The PDK used here is ASAP7 with modified .lib files: the timing, capacitance and power values were changed, while the .lef, .gds and wire RC files are unchanged. All results below are for the modified .lib, and differ from what the original PDK gives.

`src/rtl/pc_next_unit_if.sv`:
```
// ---------------------------------------------------------------------------
// pc_next_unit_if
//   Bundles the next-PC request/response signals between the control path
//   (branch comparator, control unit, trap logic) and the PC unit.
//
//   master : control side. It drives stall and the redirect requests, and it
//            observes the PC and the status flags.
//   slave  : PC unit side.
//
//   Signals
//     stall          hold PC this cycle
//     branch_taken   conditional branch resolved taken, to branch_target
//     jump           direct jump (J/JAL), to jump_target
//     jr             register jump (JR/JALR), to jr_target
//     exception      trap request
//     pc             current PC (registered)
//     pc_plus_inc    pc + INC (combinational, wraps)
//     redirect       PC was loaded with a non-sequential value last edge
//     pending        a redirect captured under stall is waiting
//     misalign_err   one-cycle pulse when a misaligned target was trapped
// ---------------------------------------------------------------------------
interface pc_next_unit_if #(
  parameter int WIDTH = 32
);
  logic             stall;
  logic             branch_taken;
  logic [WIDTH-1:0] branch_target;
  logic             jump;
  logic [WIDTH-1:0] jump_target;
  logic             jr;
  logic [WIDTH-1:0] jr_target;
  logic             exception;
  logic [WIDTH-1:0] pc;
  logic [WIDTH-1:0] pc_plus_inc;
  logic             redirect;
  logic             pending;
  logic             misalign_err;

  modport master (
    output stall, branch_taken, branch_target, jump, jump_target,
           jr, jr_target, exception,
    input  pc, pc_plus_inc, redirect, pending, misalign_err
  );

  modport slave (
    input  stall, branch_taken, branch_target, jump, jump_target,
           jr, jr_target, exception,
    output pc, pc_plus_inc, redirect, pending, misalign_err
  );
endinterface

```
`src/rtl/pc_next_unit.sv`:
```
// ---------------------------------------------------------------------------
// pc_next_unit
//   This is the registered program counter for the single-issue CPU. Each
//   cycle it picks the next PC by fixed priority:
//     exception > jr > jump > branch_taken > sequential (pc + INC)
//   A jr/jump/branch target with a nonzero bits[1:0] field is trapped. The PC
//   goes to EXC_VEC and misalign_err pulses.
//   When stall is high, the PC holds. A redirect that arrives while stalled is
//   kept in a one-entry buffer. The unit then sits in HELD until the first
//   unstalled edge applies it. While HELD, only an exception or a misalign
//   trap can replace the buffered target.
//
//   Ports
//     clk   rising-edge clock
//     rst   synchronous active-high reset; it overrides stall, requests and
//           any buffered redirect
//     bus   pc_next_unit_if.slave (requests in, pc and status flags out)
// ---------------------------------------------------------------------------
module pc_next_unit #(
  parameter int                 WIDTH     = 32,
  parameter logic [WIDTH-1:0]   RESET_VEC = 32'h0000_0000,
  parameter logic [WIDTH-1:0]   EXC_VEC   = 32'h8000_0180,
  parameter int                 INC       = 4
) (
  input  logic          clk,
  input  logic          rst,
  pc_next_unit_if.slave bus
);

  localparam logic [WIDTH-1:0] INC_W = WIDTH'(INC);

  typedef enum logic {
    RUN  = 1'b0,   // no buffered redirect
    HELD = 1'b1    // a redirect captured under stall is waiting
  } state_t;

  state_t           state_q;
  logic [WIDTH-1:0] pc_q;
  logic             redirect_q;
  logic             misalign_q;
  logic [WIDTH-1:0] buf_target_q;
  logic             buf_misalign_q;

  // Request resolution
  logic             nonseq_req;
  logic             any_req;
  logic [WIDTH-1:0] cand_target;
  logic             misalign;
  logic [WIDTH-1:0] resolved_target;
  logic [WIDTH-1:0] pc_plus_inc;

  // NOTE: assign every always_comb output a default value first. If some path
  // leaves an output unassigned, synthesis infers a latch.
  always_comb begin
    cand_target = '0;
    nonseq_req  = bus.jr | bus.jump | bus.branch_taken;
    any_req     = bus.exception | nonseq_req;

    if (bus.jr)                cand_target = bus.jr_target;
    else if (bus.jump)         cand_target = bus.jump_target;
    else if (bus.branch_taken) cand_target = bus.branch_target;

    // An exception outranks every target, so it can never be a misalign.
    misalign = !bus.exception && nonseq_req && (cand_target[1:0] != 2'b00);

    resolved_target = (bus.exception || misalign) ? EXC_VEC : cand_target;
  end

  // This wraps modulo 2^WIDTH by construction.
  assign pc_plus_inc = pc_q + INC_W;

  // NOTE: use non-blocking assignments for all state in always_ff. Then every
  // register samples the pre-edge values, whatever the statement order.
  always_ff @(posedge clk) begin
    if (rst) begin
      state_q        <= RUN;
      pc_q           <= RESET_VEC;
      redirect_q     <= 1'b0;
      misalign_q     <= 1'b0;
      buf_target_q   <= '0;
      buf_misalign_q <= 1'b0;
    end else begin
      // redirect and misalign_err are single-cycle pulses by default.
      redirect_q <= 1'b0;
      misalign_q <= 1'b0;

      case (state_q)
        RUN: begin
          if (!bus.stall) begin
            pc_q       <= any_req ? resolved_target : pc_plus_inc;
            redirect_q <= any_req;
            misalign_q <= misalign;
          end else if (any_req) begin
            buf_target_q   <= resolved_target;
            buf_misalign_q <= misalign;
            state_q        <= HELD;
          end
        end

        HELD: begin
          if (bus.stall) begin
            // The first captured redirect wins unless a trap arrives.
            if (bus.exception || misalign) begin
              buf_target_q   <= EXC_VEC;
              buf_misalign_q <= misalign;
            end
          end else begin
            // A live exception beats the buffer. New jr/jump/branch inputs
            // in this cycle are dropped.
            pc_q       <= bus.exception ? EXC_VEC : buf_target_q;
            redirect_q <= 1'b1;
            misalign_q <= buf_misalign_q;
            state_q    <= RUN;
          end
        end

        default: state_q <= RUN;
      endcase
    end
  end

  assign bus.pc           = pc_q;
  assign bus.pc_plus_inc  = pc_plus_inc;
  assign bus.redirect     = redirect_q;
  assign bus.pending      = (state_q == HELD);
  assign bus.misalign_err = misalign_q;

endmodule
```
`src/flat_wrapper.sv`:
```
// flat-port wrapper written by rule: the top's interface ports become plain ports
module pc_next_unit_flat 
#(
  parameter int                 WIDTH     = 32,
  parameter logic [WIDTH-1:0]   RESET_VEC = 32'h0000_0000,
  parameter logic [WIDTH-1:0]   EXC_VEC   = 32'h8000_0180,
  parameter int                 INC       = 4
)
  (clk, rst, bus_stall, bus_branch_taken, bus_branch_target, bus_jump, bus_jump_target, bus_jr, bus_jr_target, bus_exception, bus_pc, bus_pc_plus_inc, bus_redirect, bus_pending, bus_misalign_err);
  pc_next_unit_if #(.WIDTH(WIDTH)) bus_i ();
  input  logic clk;
  input  logic rst;
  input wire logic [$bits(bus_i.stall)-1:0] bus_stall;
  input wire logic [$bits(bus_i.branch_taken)-1:0] bus_branch_taken;
  input wire logic [$bits(bus_i.branch_target)-1:0] bus_branch_target;
  input wire logic [$bits(bus_i.jump)-1:0] bus_jump;
  input wire logic [$bits(bus_i.jump_target)-1:0] bus_jump_target;
  input wire logic [$bits(bus_i.jr)-1:0] bus_jr;
  input wire logic [$bits(bus_i.jr_target)-1:0] bus_jr_target;
  input wire logic [$bits(bus_i.exception)-1:0] bus_exception;
  output wire logic [$bits(bus_i.pc)-1:0] bus_pc;
  output wire logic [$bits(bus_i.pc_plus_inc)-1:0] bus_pc_plus_inc;
  output wire logic [$bits(bus_i.redirect)-1:0] bus_redirect;
  output wire logic [$bits(bus_i.pending)-1:0] bus_pending;
  output wire logic [$bits(bus_i.misalign_err)-1:0] bus_misalign_err;
  assign bus_i.stall = bus_stall;
  assign bus_i.branch_taken = bus_branch_taken;
  assign bus_i.branch_target = bus_branch_target;
  assign bus_i.jump = bus_jump;
  assign bus_i.jump_target = bus_jump_target;
  assign bus_i.jr = bus_jr;
  assign bus_i.jr_target = bus_jr_target;
  assign bus_i.exception = bus_exception;
  assign bus_pc = bus_i.pc;
  assign bus_pc_plus_inc = bus_i.pc_plus_inc;
  assign bus_redirect = bus_i.redirect;
  assign bus_pending = bus_i.pending;
  assign bus_misalign_err = bus_i.misalign_err;
  pc_next_unit #(.WIDTH(WIDTH), .RESET_VEC(RESET_VEC), .EXC_VEC(EXC_VEC), .INC(INC)) u_core (.clk(clk), .rst(rst), .bus(bus_i));
endmodule
```
`config.mk`:
```
export PLATFORM = asap7
export DESIGN_NAME = pc_next_unit_flat
export DESIGN_NICKNAME = d
export VERILOG_FILES = /design/src/rtl/pc_next_unit_if.sv /design/src/rtl/pc_next_unit.sv /design/src/flat_wrapper.sv
export SDC_FILE = /design/constraint.sdc
export NUM_CORES = 1
export LEC_CHECK = 0
export ABC_CLOCK_PERIOD_IN_PS = 290
export BC_NLDM_LIB_FILES = /design/modified/asap7sc7p5t_AO_RVT_FF_nldm_211120.lib /design/modified/asap7sc7p5t_INVBUF_RVT_FF_nldm_220122.lib /design/modified/asap7sc7p5t_OA_RVT_FF_nldm_211120.lib /design/modified/asap7sc7p5t_SIMPLE_RVT_FF_nldm_211120.lib /design/modified/asap7sc7p5t_SEQ_RVT_FF_nldm_220123.lib
export CAP_MARGIN = 20
export CORE_MARGIN = 1
export CORE_UTILIZATION = 30
export CORNER = BC
export DETAILED_ROUTE_END_ITERATION = 6
export DONT_BUFFER_PORTS = 1
export PLACE_DENSITY = 0.43
export SLEW_MARGIN = 20
export SYNTH_ARGS = -nofsm -noshare
export SYNTH_HDL_FRONTEND = slang
export SYNTH_SLANG_ARGS = --single-unit
```
`constraint.sdc`:
```
# times in ps, capacitances in fF
create_clock -name clk -period 290 [get_ports clk]
set_input_delay 14.5 -clock clk [delete_from_list [all_inputs] [get_ports clk]]
set_output_delay 14.5 -clock clk [all_outputs]
set_load 1 [all_outputs]
```
`asap7_excerpts/config.mk`:
```
# From asap7/config.mk (excerpt)
# The design's config.mk overrides what is set with ?=.
export DONT_USE_CELLS          = *x1p*_ASAP7* *xp*_ASAP7*
export DONT_USE_CELLS          += SDF* ICG*
export IO_PLACER_H             ?= M4
export IO_PLACER_V             ?= M5
export PLACE_DENSITY ?= 0.60
export MIN_ROUTING_LAYER       ?= M2
export MIN_CLK_ROUTING_LAYER   ?= M4
export MAX_ROUTING_LAYER       ?= M7
```
`asap7_excerpts/tech.lef`:
```
# From asap7/lef/asap7_tech_1x_201209.lef (excerpt)
LAYER M2
  TYPE ROUTING ;
  DIRECTION HORIZONTAL ;
  WIDTH 0.018 ;
  PITCH 0.045 0.036 ;
END M2
LAYER M3
  TYPE ROUTING ;
  DIRECTION VERTICAL ;
  PITCH 0.036 ;
  WIDTH 0.018 ;
END M3
LAYER M4
  TYPE ROUTING ;
  DIRECTION HORIZONTAL ;
  PITCH 0.048 ;
  WIDTH 0.024 ;
END M4
LAYER M5
  TYPE ROUTING ;
  DIRECTION VERTICAL ;
  PITCH 0.048 ;
  WIDTH 0.024 ;
END M5
LAYER M6
  TYPE ROUTING ;
  DIRECTION HORIZONTAL ;
  PITCH 0.064 ;
  WIDTH 0.032 ;
END M6
LAYER M7
  TYPE ROUTING ;
  DIRECTION VERTICAL ;
  PITCH 0.064 ;
  WIDTH 0.032 ;
  TYPE ROUTING ;
  DIRECTION VERTICAL ;
END M7
# From asap7/lef/asap7sc7p5t_28_R_1x_220121a.lef (excerpt)
SITE asap7sc7p5t
  CLASS CORE ;
  SIZE 0.054 BY 0.270 ;
END asap7sc7p5t
```
`asap7_excerpts/setRC.tcl`:
```
# From asap7/setRC.tcl (excerpt)
# Resistance in kohm and capacitance in fF, per um of wire. Final timing uses extracted values instead.
set_layer_rc -layer M2 -resistance 4.62311E-02 -capacitance 1.84542E-01
set_layer_rc -layer M3 -resistance 3.63251E-02 -capacitance 1.53955E-01
set_layer_rc -layer M4 -resistance 2.03083E-02 -capacitance 1.89434E-01
set_layer_rc -layer M5 -resistance 1.93005E-02 -capacitance 1.71593E-01
set_layer_rc -layer M6 -resistance 1.18619E-02 -capacitance 1.76146E-01
set_layer_rc -layer M7 -resistance 1.25311E-02 -capacitance 1.47030E-01
set_wire_rc -signal -resistance 3.23151E-02 -capacitance 1.73323E-01
set_wire_rc -clock -resistance 5.13971E-02 -capacitance 1.44549E-01
```
`asap7_excerpts/modified/cells.lib`:
```
/* modified .lib (not the original values) */
/* An excerpt, not the whole library; the values are the modified ones that the flow read. Cells:
   for some kinds of gate, the type with the most total area after synthesis of the first run. It
   also covers part of the worst setup path after synthesis of the first run. Some of that path's
   arcs have their delay table, with only the index points near the path's slews and loads. Where
   several tables fit an arc's edges, the slowest sets its delay; tables that set no delay on this
   path are left out. Further tables are examples, with their first few index points only. Units and
   nominal conditions, the same in each file, are given once. Other cells, attributes and tables are
   omitted. */
/* /design/modified/asap7sc7p5t_AO_RVT_FF_nldm_211120.lib (modified) */
library (asap7sc7p5t_AO_RVT_FF_nldm_211120) {
  delay_model : table_lookup;
  capacitive_load_unit (1,ff);
  leakage_power_unit : "1pW";
  time_unit : "1ps";
  voltage_unit : "1V";
  nom_voltage : 0.77;
  lu_table_template (delay_template_7x7_x1) {
    variable_1 : input_net_transition;
    variable_2 : total_output_net_capacitance;
  }
  power_lut_template (power_template_7x7_x1) {
    variable_1 : input_transition_time;
    variable_2 : total_output_net_capacitance;
  }
  cell (AO221x1_ASAP7_75t_R) {
    area : 0.1458;
    leakage_power () {
      value : 90.8319;
    }
    pin (Y) {
      direction : output;
      function : "(A1 * A2) + (B1 * B2) + (C)";
      internal_power () {
        related_pin : "C";
        when : "(!A1 * !A2 * !B1 * !B2)";
        rise_power (power_template_7x7_x1) {
          index_1 ("5, 10, 20");
          index_2 ("0.72, 1.44, 2.88");
          values ( \
            "0.200674, 0.208713, 0.217644", \
            "0.194787, 0.20245, 0.209477", \
            "0.188657, 0.192079, 0.199407" \
          );
        }
      }
    }
    pin (A1) {
      direction : input;
      capacitance : 0.414274;
    }
    pin (A2) {
      direction : input;
      capacitance : 0.387267;
    }
    pin (B1) {
      direction : input;
      capacitance : 0.450644;
    }
    pin (B2) {
      direction : input;
      capacitance : 0.424693;
    }
    pin (C) {
      direction : input;
      capacitance : 0.422185;
    }
  }
  cell (AO32x1_ASAP7_75t_R) {
    area : 0.11664;
    pin (Y) {
      direction : output;
      function : "(A1 * A2 * A3) + (B1 * B2)";
      timing () {
        related_pin : "B2";
        timing_sense : positive_unate;
        timing_type : combinational;
        when : "(A1 * A2 * !A3 * B1)";
        cell_fall (delay_template_7x7_x1) {
          index_1 ("10, 20");
          index_2 ("0.72, 1.44, 2.88");
          values ( \
            "14.3132, 15.9048, 18.5349", \
            "16.3229, 17.9015, 20.5446" \
          );
        }
      }
    }
    pin (A1) {
      direction : input;
      capacitance : 0.439187;
    }
    pin (A2) {
      direction : input;
      capacitance : 0.371092;
    }
    pin (A3) {
      direction : input;
      capacitance : 0.408784;
    }
    pin (B1) {
      direction : input;
      capacitance : 0.383868;
    }
    pin (B2) {
      direction : input;
      capacitance : 0.35004;
    }
  }
}
/* /design/modified/asap7sc7p5t_INVBUF_RVT_FF_nldm_220122.lib (modified) */
library (asap7sc7p5t_INVBUF_RVT_FF_nldm_211120) {
  lu_table_template (delay_template_7x7_x1) {
    variable_1 : input_net_transition;
    variable_2 : total_output_net_capacitance;
  }
  cell (BUFx2_ASAP7_75t_R) {
    area : 0.0729;
    leakage_power () {
      value : 86.1088;
    }
    pin (Y) {
      direction : output;
      function : "A";
    }
    pin (A) {
      direction : input;
      capacitance : 0.600124;
    }
  }
  cell (BUFx3_ASAP7_75t_R) {
    area : 0.08748;
    pin (Y) {
      direction : output;
      function : "A";
      timing () {
        related_pin : "A";
        timing_sense : positive_unate;
        timing_type : combinational;
        cell_fall (delay_template_7x7_x1) {
          index_1 ("5, 10");
          index_2 ("1.44, 2.88, 5.76");
          values ( \
            "9.49673, 10.7528, 12.8716", \
            "10.7556, 12.0126, 14.1261" \
          );
        }
      }
    }
    pin (A) {
      direction : input;
      capacitance : 0.721254;
    }
  }
  cell (INVx1_ASAP7_75t_R) {
    area : 0.04374;
    leakage_power () {
      value : 45.6627;
    }
    pin (Y) {
      direction : output;
      function : "!A";
      timing () {
        related_pin : "A";
        timing_sense : negative_unate;
        timing_type : combinational;
        cell_rise (delay_template_7x7_x1) {
          index_1 ("5, 10");
          index_2 ("0.72, 1.44, 2.88");
          values ( \
            "4.27289, 5.8976, 9.07904", \
            "5.48885, 7.2811, 10.4482" \
          );
        }
      }
    }
    pin (A) {
      direction : input;
      capacitance : 0.64953;
    }
  }
}
/* /design/modified/asap7sc7p5t_OA_RVT_FF_nldm_211120.lib (modified) */
library (asap7sc7p5t_OA_RVT_FF_nldm_211120) {
  lu_table_template (delay_template_7x7_x1) {
    variable_1 : input_net_transition;
    variable_2 : total_output_net_capacitance;
  }
  power_lut_template (power_template_7x7_x1) {
    variable_1 : input_transition_time;
    variable_2 : total_output_net_capacitance;
  }
  cell (OA211x2_ASAP7_75t_R) {
    area : 0.11664;
    leakage_power () {
      value : 138.436;
    }
    pin (Y) {
      direction : output;
      function : "(A1 * B * C) + (A2 * B * C)";
      timing () {
        related_pin : "A1";
        timing_sense : positive_unate;
        timing_type : combinational;
        cell_rise (delay_template_7x7_x1) {
          index_1 ("5, 10");
          index_2 ("1.44, 2.88");
          values ( \
            "10.2603, 11.7891", \
            "11.0127, 12.4908" \
          );
        }
      }
      internal_power () {
        related_pin : "C";
        when : "(!A1 * A2 * B)";
        rise_power (power_template_7x7_x1) {
          index_1 ("5, 10, 20");
          index_2 ("1.44, 2.88");
          values ( \
            "0.270896, 0.277977", \
            "0.268383, 0.275225", \
            "0.265265, 0.271046" \
          );
        }
      }
    }
    pin (A1) {
      direction : input;
      capacitance : 0.541166;
    }
    pin (A2) {
      direction : input;
      capacitance : 0.570419;
    }
    pin (B) {
      direction : input;
      capacitance : 0.437017;
    }
    pin (C) {
      direction : input;
      capacitance : 0.447261;
    }
  }
}
/* /design/modified/asap7sc7p5t_SIMPLE_RVT_FF_nldm_211120.lib (modified) */
library (asap7sc7p5t_SIMPLE_RVT_FF_nldm_250407) {
  lu_table_template (delay_template_7x7) {
    variable_1 : input_net_transition;
    variable_2 : total_output_net_capacitance;
  }
  cell (AND2x2_ASAP7_75t_R) {
    area : 0.08748;
    cell_leakage_power : 76.7672;
    leakage_power () {
      value : 76.7672;
    }
    pin (Y) {
      direction : output;
      function : "(A * B)";
      timing () {
        related_pin : "A";
        timing_sense : positive_unate;
        timing_type : combinational;
        cell_rise (delay_template_7x7) {
          index_1 ("5, 10, 20");
          index_2 ("1.44, 2.88");
          values ( \
            "8.35609, 9.7869", \
            "8.91383, 10.3433", \
            "9.90922, 11.3462" \
          );
        }
      }
    }
    pin (A) {
      direction : input;
      capacitance : 0.441111;
    }
    pin (B) {
      direction : input;
      capacitance : 0.450069;
    }
  }
  cell (NAND2x1_ASAP7_75t_R) {
    area : 0.08748;
    cell_leakage_power : 60.6089;
    leakage_power () {
      value : 60.6089;
    }
    pin (Y) {
      direction : output;
      function : "(!A) + (!B)";
      timing () {
        related_pin : "A";
        timing_sense : negative_unate;
        timing_type : combinational;
        cell_rise (delay_template_7x7) {
          index_1 ("5, 10, 20");
          index_2 ("0.72, 1.44");
          values ( \
            "6.9019, 8.68391", \
            "8.36064, 10.1533", \
            "10.9419, 13.0749" \
          );
        }
      }
    }
    pin (A) {
      direction : input;
      capacitance : 0.841604;
    }
    pin (B) {
      direction : input;
      capacitance : 0.842829;
    }
  }
  cell (NOR2x1_ASAP7_75t_R) {
    area : 0.08748;
    cell_leakage_power : 33.4872;
    leakage_power () {
      value : 33.4872;
    }
    pin (Y) {
      direction : output;
      function : "(!A * !B)";
      timing () {
        related_pin : "A";
        timing_sense : negative_unate;
        timing_type : combinational;
        cell_rise (delay_template_7x7) {
          index_1 ("5, 10, 20");
          index_2 ("0.72, 1.44");
          values ( \
            "5.21697, 6.66946", \
            "6.15405, 7.6529", \
            "7.36131, 9.14835" \
          );
        }
      }
    }
    pin (A) {
      direction : input;
      capacitance : 0.784397;
    }
    pin (B) {
      direction : input;
      capacitance : 0.795017;
    }
  }
  cell (OR2x2_ASAP7_75t_R) {
    area : 0.08748;
    cell_leakage_power : 135.635;
    leakage_power () {
      value : 135.635;
    }
    pin (Y) {
      direction : output;
      function : "(A) + (B)";
    }
    pin (A) {
      direction : input;
      capacitance : 0.476519;
    }
    pin (B) {
      direction : input;
      capacitance : 0.474795;
    }
  }
  cell (OR3x1_ASAP7_75t_R) {
    area : 0.08748;
    pin (Y) {
      direction : output;
      function : "(A) + (B) + (C)";
      timing () {
        related_pin : "C";
        timing_sense : positive_unate;
        timing_type : combinational;
        cell_fall (delay_template_7x7) {
          index_1 ("10, 20, 40");
          index_2 ("0.72, 1.44, 2.88");
          values ( \
            "14.6491, 16.471, 19.4943", \
            "15.858, 17.6715, 20.6963", \
            "17.6693, 19.5427, 22.6548" \
          );
        }
      }
    }
    pin (A) {
      direction : input;
      capacitance : 0.542567;
    }
    pin (B) {
      direction : input;
      capacitance : 0.508945;
    }
    pin (C) {
      direction : input;
      capacitance : 0.536402;
    }
  }
  cell (OR4x1_ASAP7_75t_R) {
    area : 0.10206;
    pin (Y) {
      direction : output;
      function : "(A) + (B) + (C) + (D)";
      timing () {
        related_pin : "B";
        timing_sense : positive_unate;
        timing_type : combinational;
        cell_fall (delay_template_7x7) {
          index_1 ("10, 20");
          index_2 ("0.72, 1.44, 2.88, 5.76");
          values ( \
            "17.5269, 19.5685, 22.9062, 28.5294", \
            "19.0466, 21.0831, 24.4224, 30.0512" \
          );
        }
      }
    }
    pin (A) {
      direction : input;
      capacitance : 0.545252;
    }
    pin (B) {
      direction : input;
      capacitance : 0.509325;
    }
    pin (C) {
      direction : input;
      capacitance : 0.508237;
    }
    pin (D) {
      direction : input;
      capacitance : 0.523268;
    }
  }
  cell (OR5x1_ASAP7_75t_R) {
    area : 0.11664;
    pin (Y) {
      direction : output;
      function : "(A) + (B) + (C) + (D) + (E)";
      timing () {
        related_pin : "A";
        timing_sense : positive_unate;
        timing_type : combinational;
        cell_fall (delay_template_7x7) {
          index_1 ("10, 20, 40");
          index_2 ("2.88, 5.76, 11.52");
          values ( \
            "24.2484, 30.287, 40.7473", \
            "26.022, 32.0577, 42.5076", \
            "29.6233, 35.6556, 46.1479" \
          );
        }
      }
    }
    pin (A) {
      direction : input;
      capacitance : 0.470892;
    }
    pin (B) {
      direction : input;
      capacitance : 0.433657;
    }
    pin (C) {
      direction : input;
      capacitance : 0.431993;
    }
    pin (D) {
      direction : input;
      capacitance : 0.43233;
    }
    pin (E) {
      direction : input;
      capacitance : 0.466169;
    }
  }
  cell (TIELOx1_ASAP7_75t_R) {
    area : 0.04374;
    cell_leakage_power : 1.279;
    leakage_power () {
      value : 1.279;
    }
    pin (L) {
      direction : output;
      function : "0";
    }
  }
  cell (XNOR2x1_ASAP7_75t_R) {
    area : 0.17496;
    pin (Y) {
      direction : output;
      function : "(A * B) + (!A * !B)";
      timing () {
        related_pin : "B";
        timing_sense : positive_unate;
        timing_type : combinational;
        when : "A";
        cell_fall (delay_template_7x7) {
          index_1 ("10, 20, 40");
          index_2 ("0.72, 1.44, 2.88");
          values ( \
            "13.8978, 15.5622, 18.599", \
            "16.7461, 18.4101, 21.4484", \
            "20.8305, 22.5459, 25.6169" \
          );
        }
      }
    }
    pin (A) {
      direction : input;
      capacitance : 1.54672;
    }
    pin (B) {
      direction : input;
      capacitance : 1.5633;
    }
  }
  cell (XNOR2x2_ASAP7_75t_R) {
    area : 0.16038;
    cell_leakage_power : 154.365;
    leakage_power () {
      value : 154.365;
    }
    pin (Y) {
      direction : output;
      function : "(A * B) + (!A * !B)";
    }
    pin (A) {
      direction : input;
      capacitance : 0.995661;
    }
    pin (B) {
      direction : input;
      capacitance : 0.933193;
    }
  }
}
/* /design/modified/asap7sc7p5t_SEQ_RVT_FF_nldm_220123.lib (modified) */
library (asap7sc7p5t_SEQ_RVT_FF_nldm_220123) {
  lu_table_template (delay_template_7x7) {
    variable_1 : input_net_transition;
    variable_2 : total_output_net_capacitance;
  }
  power_lut_template (passive_power_template_7x1) {
    variable_1 : input_transition_time;
  }
  cell (DFFHQNx1_ASAP7_75t_R) {
    area : 0.2916;
    leakage_power () {
      value : 167.275;
    }
    pin (QN) {
      direction : output;
      function : "IQN";
      timing () {
        related_pin : "CLK";
        timing_sense : non_unate;
        timing_type : rising_edge;
        cell_fall (delay_template_7x7) {
          index_1 ("5, 10, 20");
          index_2 ("1.44, 2.88, 5.76");
          values ( \
            "23.9786, 27.8489, 33.7851", \
            "25.0025, 28.8737, 34.8092", \
            "26.8222, 30.6893, 36.6268" \
          );
        }
      }
    }
    pin (CLK) {
      direction : input;
      capacitance : 0.54289;
      internal_power () {
        when : "(!D * !QN)";
        fall_power (passive_power_template_7x1) {
          index_1 ("5, 10");
          values ( \
            "0.948919, 0.94126" \
          );
        }
      }
    }
    pin (D) {
      direction : input;
      capacitance : 0.646204;
    }
    ff (IQN,IQNN) {
      clocked_on : "CLK";
      next_state : "!D";
    }
  }
}
```
The following results are with the modified .lib, not the original.
# Use of the excerpt's cells after synthesis of the first run
# synth_cells_by_type
lib_cell,count,area_um2
DFFHQNx1,64,18.662
AO221x1,49,7.144
OA211x2,41,4.782
XNOR2x2,21,3.368
BUFx2,44,3.208
INVx1,71,3.106
AND2x2,31,2.712
NAND2x1,23,2.012
OR2x2,16,1.400
OR3x1,15,1.312
OR4x1,12,1.225
NOR2x1,12,1.050
AO32x1,2,0.233
OR5x1,2,0.233
XNOR2x1,1,0.175
BUFx3,1,0.087
TIELOx1,1,0.044
other types (16),111,12.393
all cells,517,63.146

# Slew, load and delay along the worst setup path after synthesis of the first run
# No wires, ideal clock.
# synth_path_start
path_kind,register to register
launch_clk_at_ps,0.0
# synth_arcs
lib_cell,pins,edges,input_slew_ps,fanout,load_cap_fF,arc_delay_ps,t_out_ps
DFFHQNx1,CLK to QN,rise to fall,0.0,7,4.84,30.9,30.9
OR5x1,A to Y,fall to fall,22.7,5,3.48,27.8,58.6
OR4x1,B to Y,fall to fall,18.1,5,2.58,23.4,82.1
OR4x1,B to Y,fall to fall,13.7,3,2.17,21.8,103.9
OR3x1,C to Y,fall to fall,12.3,2,2.05,18.0,121.9
XNOR2x1,B to Y,fall to fall,10.7,2,1.35,15.5,137.4
AO32x1,B2 to Y,fall to fall,11.2,1,0.72,14.6,152.0
BUFx3,A to Y,fall to fall,5.6,1,0.64,9.0,161.0
# synth_path_end
arrival_time_ps,161.0
required_time_ps,287.1
path_slack_ps,126.1

The following results are with the modified .lib, not the original.
==> results.cfg, run 1 <==
[routing]
detail_route.wl_per_cell_um = 2.902
detail_route.first_pass.iterations = 4
drc_viols = 0
detailroute.via_count = 5291
route.final.wire_length_mm = 1.933
drt_first_iter_violations = 160
viasPerCell = 7.944
antenna_violating_nets_post_route = 0

[clock_tree]
cts.sinks = 64
post_cts_resize_count = 0
postCtsHoldBufs = 67
h-tree-depth = 3
clk-insertion-delay-late_ps = 37
cts_made_buffers = 9
clk_pin_slew_worst_paths_ps = 14
root_buffer = BUFx4
cts_post_setup_buffers_inserted = 0
clock_path_buffers = 2
tritoncts_clock_tree = done

[min_path]
min_delay_src = bus_jr_target[2]
hold-path-endpoint = u_core.bus.pc[2]
hold-path-cell-count = 3
hold_class = input port to register

[yosys]
yosysTopAreaCell = DFFHQNx1
synthesis.area_um2 = 63.15
syn-mean-instance-area_um2 = 0.1221
post-synth-top-area-fraction_pct = 29.55
yosys_register_bits = 64
ys_seq_area_share_pct = 29.55
yosysUniqueCellTypes = 33
syn_inst = 517
synth.top_cells.by_area = DFFHQNx1 30%, AO221x1 11%, OA211x2 7.6%
yosys_warnings = 1

[power]
power-per-cell-area_nw_per_um2 = 13270
switchingPower_mw = 0.2290
int_pwr_mw = 0.6951
seqPwrFrac_pct = 51.2
vdd_ir_drop_max_mv = 2.464
share_clk_of_total_power_pct = 27.0
combinationalPowerShare_pct = 21.8
power_switching_share_pct = 24.78
power_leakage_nw = 43.56

[placed_design]
finalWeightedCongestion = 0.5622
placed_area_um2 = 63.25
place_hpwl_mm = 1.394
io_buffer_count = 0

[timing]
slew_headroom_pct = 64.55
setup-tns-final_ps = 0
hold-worst-slack_ps = 1.220
unrepaired_setup_endpoints_after_global_routing = no
timing_worst_slew_pin_value_ps = 113.4
report.final.hold_viol_count = 0
setup-violations-final = 0
timing.fmax_mhz = 4839
fin_crit_sh_pct = 71.26
worst_clock_skew_ps = 2.329
final.min_clock_period_ps = 206.7
finalMaxSlewViolations = 0

[finish]
finish.net_count = 658
antenna_cells_inserted = 0
layout.core_utilization_pct = 33.64
stdcell_area_um2 = 69.66
drive_gt1_share_pct = 40.18
layout-area-overhead-vs-synth_pct = 10.32

[global_routing]
pin_count_of_the_biggest_net_entering_global_routing = 35
global_route_total_usage_across_every_layer_pct = 8.397
global_route_wire_length_before_repair_mm = 2.773
vias_in_the_first_global_route = 4787
grt.overflow.total = 0

[setup_path]
timing.rr.start = u_core.bus.pc[2]
timing.reg2reg.worst_path_depth = 7
timing.critical_path.from_type = register
worst-setup-path-type = register to output port
critPathRequiredTime_ps = 276
worstPathMaxFanout = 7
reg2reg_setup_slack_ps = 107
r2r_end = u_core.bus.pc[22]
critPathCaptureType = output port
crit_arrival_ps = 192

[floorplanning]
ioPinCount = 170
die_area_um2 = 272.5
die_width_um = 16.51
rows = 53
die_y_um = 16.51
initial_core_util_pct = 30.49
design.core.area_um2 = 207.1

[flow_run]
number_of_maximum_capacitance_constraint_violations = 0

[outcome]
status = finished, final reports clean
==> worst max path at each step <==
| stage | start | to | slack, ps | depth (start not counted) |
|---|---|---|---|---|
| final | u_core.bus.pc[2] | bus_pc_plus_inc[29] | 83 | 5 |
| after global routing | u_core.bus.pc[2] | bus_pc_plus_inc[29] | 76 | 5 |
| after CTS | u_core.bus.pc[2] | bus_pc_plus_inc[29] | 83 | 5 |
| after detailed placement | u_core.bus.pc[2] | u_core.bus.pc[16] | 117 | 6 |
| after global placement | u_core.bus.pc[2] | u_core.bus.pc[16] | 119 | 6 |
| after floorplan | u_core.bus.pc[2] | u_core.bus.pc[29] | 126 | 7 |
==> power by group through the flow <==
stage / Clock [mW] / Sequential (mW) / Combinational, mW
floorplan: 0 / 0.484 / 0.169
global placement: 0 / 0.486 / 0.173
detailed placement: 0 / 0.486 / 0.173
CTS: 0.253 / 0.473 / 0.203
global route: 0.262 / 0.474 / 0.212
finish: 0.250 / 0.473 / 0.202
==> sequential cells by signal, summed over array words and instances (netlist names) <==
register / cells
u_core.buf_target_q: 30
u_core.bus.misalign_err: 1
u_core.bus.redirect: 1
u_core.bus.pc: 30
u_core.bus.pending: 1
u_core.buf_misalign_q: 1
==> per-stage QoR <==
| stage | instances | total power [mW] | setup WS (ps) |
|---|---|---|---|
| floorplan | 520 | 0.6532 | 126.1 |
| global placement | 583 | 0.6587 | 119.2 |
| detailed placement | 583 | 0.6590 | 116.5 |
| CTS | 666 | 0.9291 | 83.01 |
| global route | 666 | 0.9479 | 76.37 |
| finish | 666 | 0.9241 | 83.35 |
==> placed cells by master, fill, tap and decap left out, drive strengths merged, types with 3 or more instances in the layout <==
cell type	Yosys	final
BUF	45	82
INV	71	74
DFFHQN	64	64
AO221	49	49
OA211	41	41
AND2	31	31
OA21	27	27
AO21	27	27
NAND2	23	23
XNOR2	22	22
OR2	16	16
OR3	15	15
AND3	13	13
AO22	13	13
OR4	12	12
NOR2	12	12
OAI21	10	10
TIELO	1	4
AOI221	3	3
AOI22	3	3
OAI22	3	3
==> routing by layer <==
layer / routed length, um / GRT usage, % / part of all wire, %
M2: 849 / 21.15 / 44
M3: 749 / 13.68 / 39
M4: 248 / 4.192 / 13
M5: 86 / 2.568 / 4.4
M6: 0 / 0 / 0
M7: 0 / 0 / 0
==> final cells by class <==
cell class              count  area [um^2]
clock inverters             3       0.2333
inverters                  71        3.106
clock buffers              13        1.298
multi-input cells         336        38.04
well taps                 106        3.091
repair buffers             69        5.059
tie cells                   4       0.1750
fillers                  1000        137.4
flip-flops and latches     64        18.66
==> Yosys cell counts (all sizes together) <==
cell type,instances
AND2,31
AND3,13
AND4,2
AO21,27
AO22,13
AO221,49
AO32,2
AOI21,2
AOI211,2
AOI22,3
AOI221,3
BUF,45
DFFHQN,64
INV,71
NAND2,23
NAND3,1
NOR2,12
NOR3,1
OA21,27
OA211,41
OA22,2
OA31,1
OAI21,10
OAI22,3
OR2,16
OR3,15
OR4,12
OR5,2
TIELO,1
XNOR2,22
XOR2,1
==> cells by family after synthesis <==
group / share of synthesized area [%]
compound gates: 36.00
xor+xnor: 5.865
buf+inv: 10.14
flops: 29.55
other cells: 0.06927
simple gates: 18.38
==> worst max-delay path, stage by stage, from the launching register on <==
cell      delay (ps)
DFFHQNx1          35
OR5x1             32
OR4x1             27
OR4x1             23
OR3x1             19
XNOR2x1           17
(Power assumes the default switching activity.)
==> run 2, diff against run 1 <==
ABC_CLOCK_PERIOD_IN_PS = 210   (was 290)
clock period = 210 ps   (was 290 ps; I/O delays follow)
The following results are with the modified .lib, not the original.
==> run 2 against run 1 <==
  * First-iteration DRC count down 18%
  * Non-clock buffer count up 26
  * Die area unchanged
  * Sequential power up 38%
  * Design area up 2.6%
  * Clock power up 34%
  * Setup slack worse by 74 ps
  * Utilization up 0.88 points
  * Combinational power up 46%
==> results.cfg, run 2 (synthesized netlist as in run 1, its figures left out) <==
[timing]
unrepaired_setup_endpoints_after_global_routing = no
timing.fmax_mhz = 4982
timing_worst_slew_pin_value_ps = 98.00
final.min_clock_period_ps = 200.7
worst_clock_skew_ps = 2.446
fin_crit_sh_pct = 95.59
slew_headroom_pct = 69.38
setup-violations-final = 0
setup-tns-final_ps = 0
hold-worst-slack_ps = 1.715
final_critical_path_setup_slack_ps = 9.263
report.final.hold_viol_count = 0
finalMaxSlewViolations = 0

[routing]
detail_route.first_pass.iterations = 4
drt_first_iter_violations = 131
route.final.wire_length_mm = 1.992
viasPerCell = 7.797
antenna_violating_nets_post_route = 0
detailroute.via_count = 5380
detail_route.wl_per_cell_um = 2.887
drc_viols = 0

[setup_path]
path_cells = OR5x1 > OR4x1 > OR4x1 > OR3x1 > XNOR2x1
crit_arrival_ps = 190
worst_path_most_repeated_cell = OR4x1
critPathCaptureType = output port
timing.critical_path.from_type = register
worstPathMaxFanout = 7
worst-setup-path-type = register to output port
crit_path_top_delay_cell = DFFHQNx1
critPathRequiredTime_ps = 200
peak_per_stage_delay_on_the_critical_path_ps = 35

[floorplanning]
design.core.area_um2 = 207.1
initial_core_util_pct = 30.49
die_area_um2 = 272.5
ioPinCount = 170
die_width_um = 16.51
die_y_um = 16.51
rows = 53

[clock_tree]
h-tree-depth = 3
root_buffer = BUFx4
clk_pin_slew_worst_paths_ps = 13
post_cts_resize_count = 0
clock_path_buffers = 2
cts_made_buffers = 9
clk-insertion-delay-late_ps = 36
cts.sinks = 64
tritoncts_clock_tree = done
cts_post_setup_buffers_inserted = 0

[placed_design]
detailedPlace.worstSlack_ps = 37.33
io_buffer_count = 0
placed_area_um2 = 63.51
place_hpwl_mm = 1.411
finalWeightedCongestion = 0.5690

[global_routing]
pin_count_of_the_biggest_net_entering_global_routing = 37
vias_in_the_first_global_route = 4973
global_route_total_usage_across_every_layer_pct = 8.792
grt.overflow.total = 0
global_route_wire_length_before_repair_mm = 2.893

[power]
power-per-cell-area_nw_per_um2 = 17920
share_clk_of_total_power_pct = 26.1
combinationalPowerShare_pct = 22.9
seqPwrFrac_pct = 51.0
int_pwr_mw = 0.9705
power_switching_share_pct = 24.24
vdd_ir_drop_max_mv = 3.410
switchingPower_mw = 0.3105
power_leakage_nw = 44.93

[min_path]
hold_class = input port to register

[finish]
mostFrequentLayoutCells = 92 x BUFx2, 71 x INVx1, 64 x DFFHQNx1, 49 x AO221x1, 41 x OA211x2
ff_latch_area_um2 = 18.66
mostFrequentLayoutCell = BUFx2
finish.net_count = 684
multiInputGateArea_um2 = 38.04
stdcell_area_um2 = 71.49
layout-area-overhead-vs-synth_pct = 13.21
antenna_cells_inserted = 0
drive_gt1_share_pct = 42.64
fillers = 1044

[flow_run]
number_of_maximum_capacitance_constraint_violations = 0

[outcome]
status = finished, final reports clean
[run 2: cell type report]
| type | instances | area share, % |
|---|---|---|
| tap | 106 | 4.324 |
| tie | 4 | 0.2447 |
| inverter | 71 | 4.344 |
| timing repair buffer | 95 | 9.790 |
| clock buffer | 14 | 1.978 |
| sequential | 64 | 26.11 |
| multi-input combinational | 336 | 53.21 |
[run 2: per-stage QoR]
stage	util [%]	std cells	power [mW]
after detailed placement	30.67	586	0.9116
after global placement	30.67	586	0.9115
final	34.52	690	1.281
after global routing	34.52	690	1.317
after CTS	34.52	690	1.289
after floorplan	-	520	0.9020
[run 2: power by group through the flow]
stage / Combinational, mW / Clock (mW) / Sequential, mW
CTS: 0.295 / 0.340 / 0.654
finish: 0.294 / 0.334 / 0.653
global placement: 0.240 / 0 / 0.671
floorplan: 0.234 / 0 / 0.668
global route: 0.307 / 0.355 / 0.654
detailed placement: 0.240 / 0 / 0.671
[run 2: worst paths after layout]
path	start	to	slack, ps	cells after the start
max	u_core.bus.pc[2]	bus_pc_plus_inc[29]	9	5
min reg2reg	u_core.buf_misalign_q	u_core.bus.misalign_err	24	1
min	bus_branch_target[25]	u_core.bus.pc[25]	2	4
max reg2reg	u_core.bus.pc[2]	u_core.bus.pc[22]	28	7
[run 2: metal layers]
layer	up-vias	GRT usage (%)	routed length, um
M7	-	0	0
M2	2907	22.38	882
M5	0	2.933	81
M6	0	0	0
M3	417	14.20	773
M4	76	4.060	255
M1	1980	-	-
[run 2: what timing repair did]
item                                    in CTS  in global routing
endpoints found under the setup margin       0                  0
endpoints found under the hold margin       62                  0
hold buffers                                90                  0
[run 2: worst max-delay path: cells and delay by family (launching register included)]
family	cells	cell delay, ps
and+or+nand+nor	4	99
DFF	1	35
xor gates and xnor gates	1	16
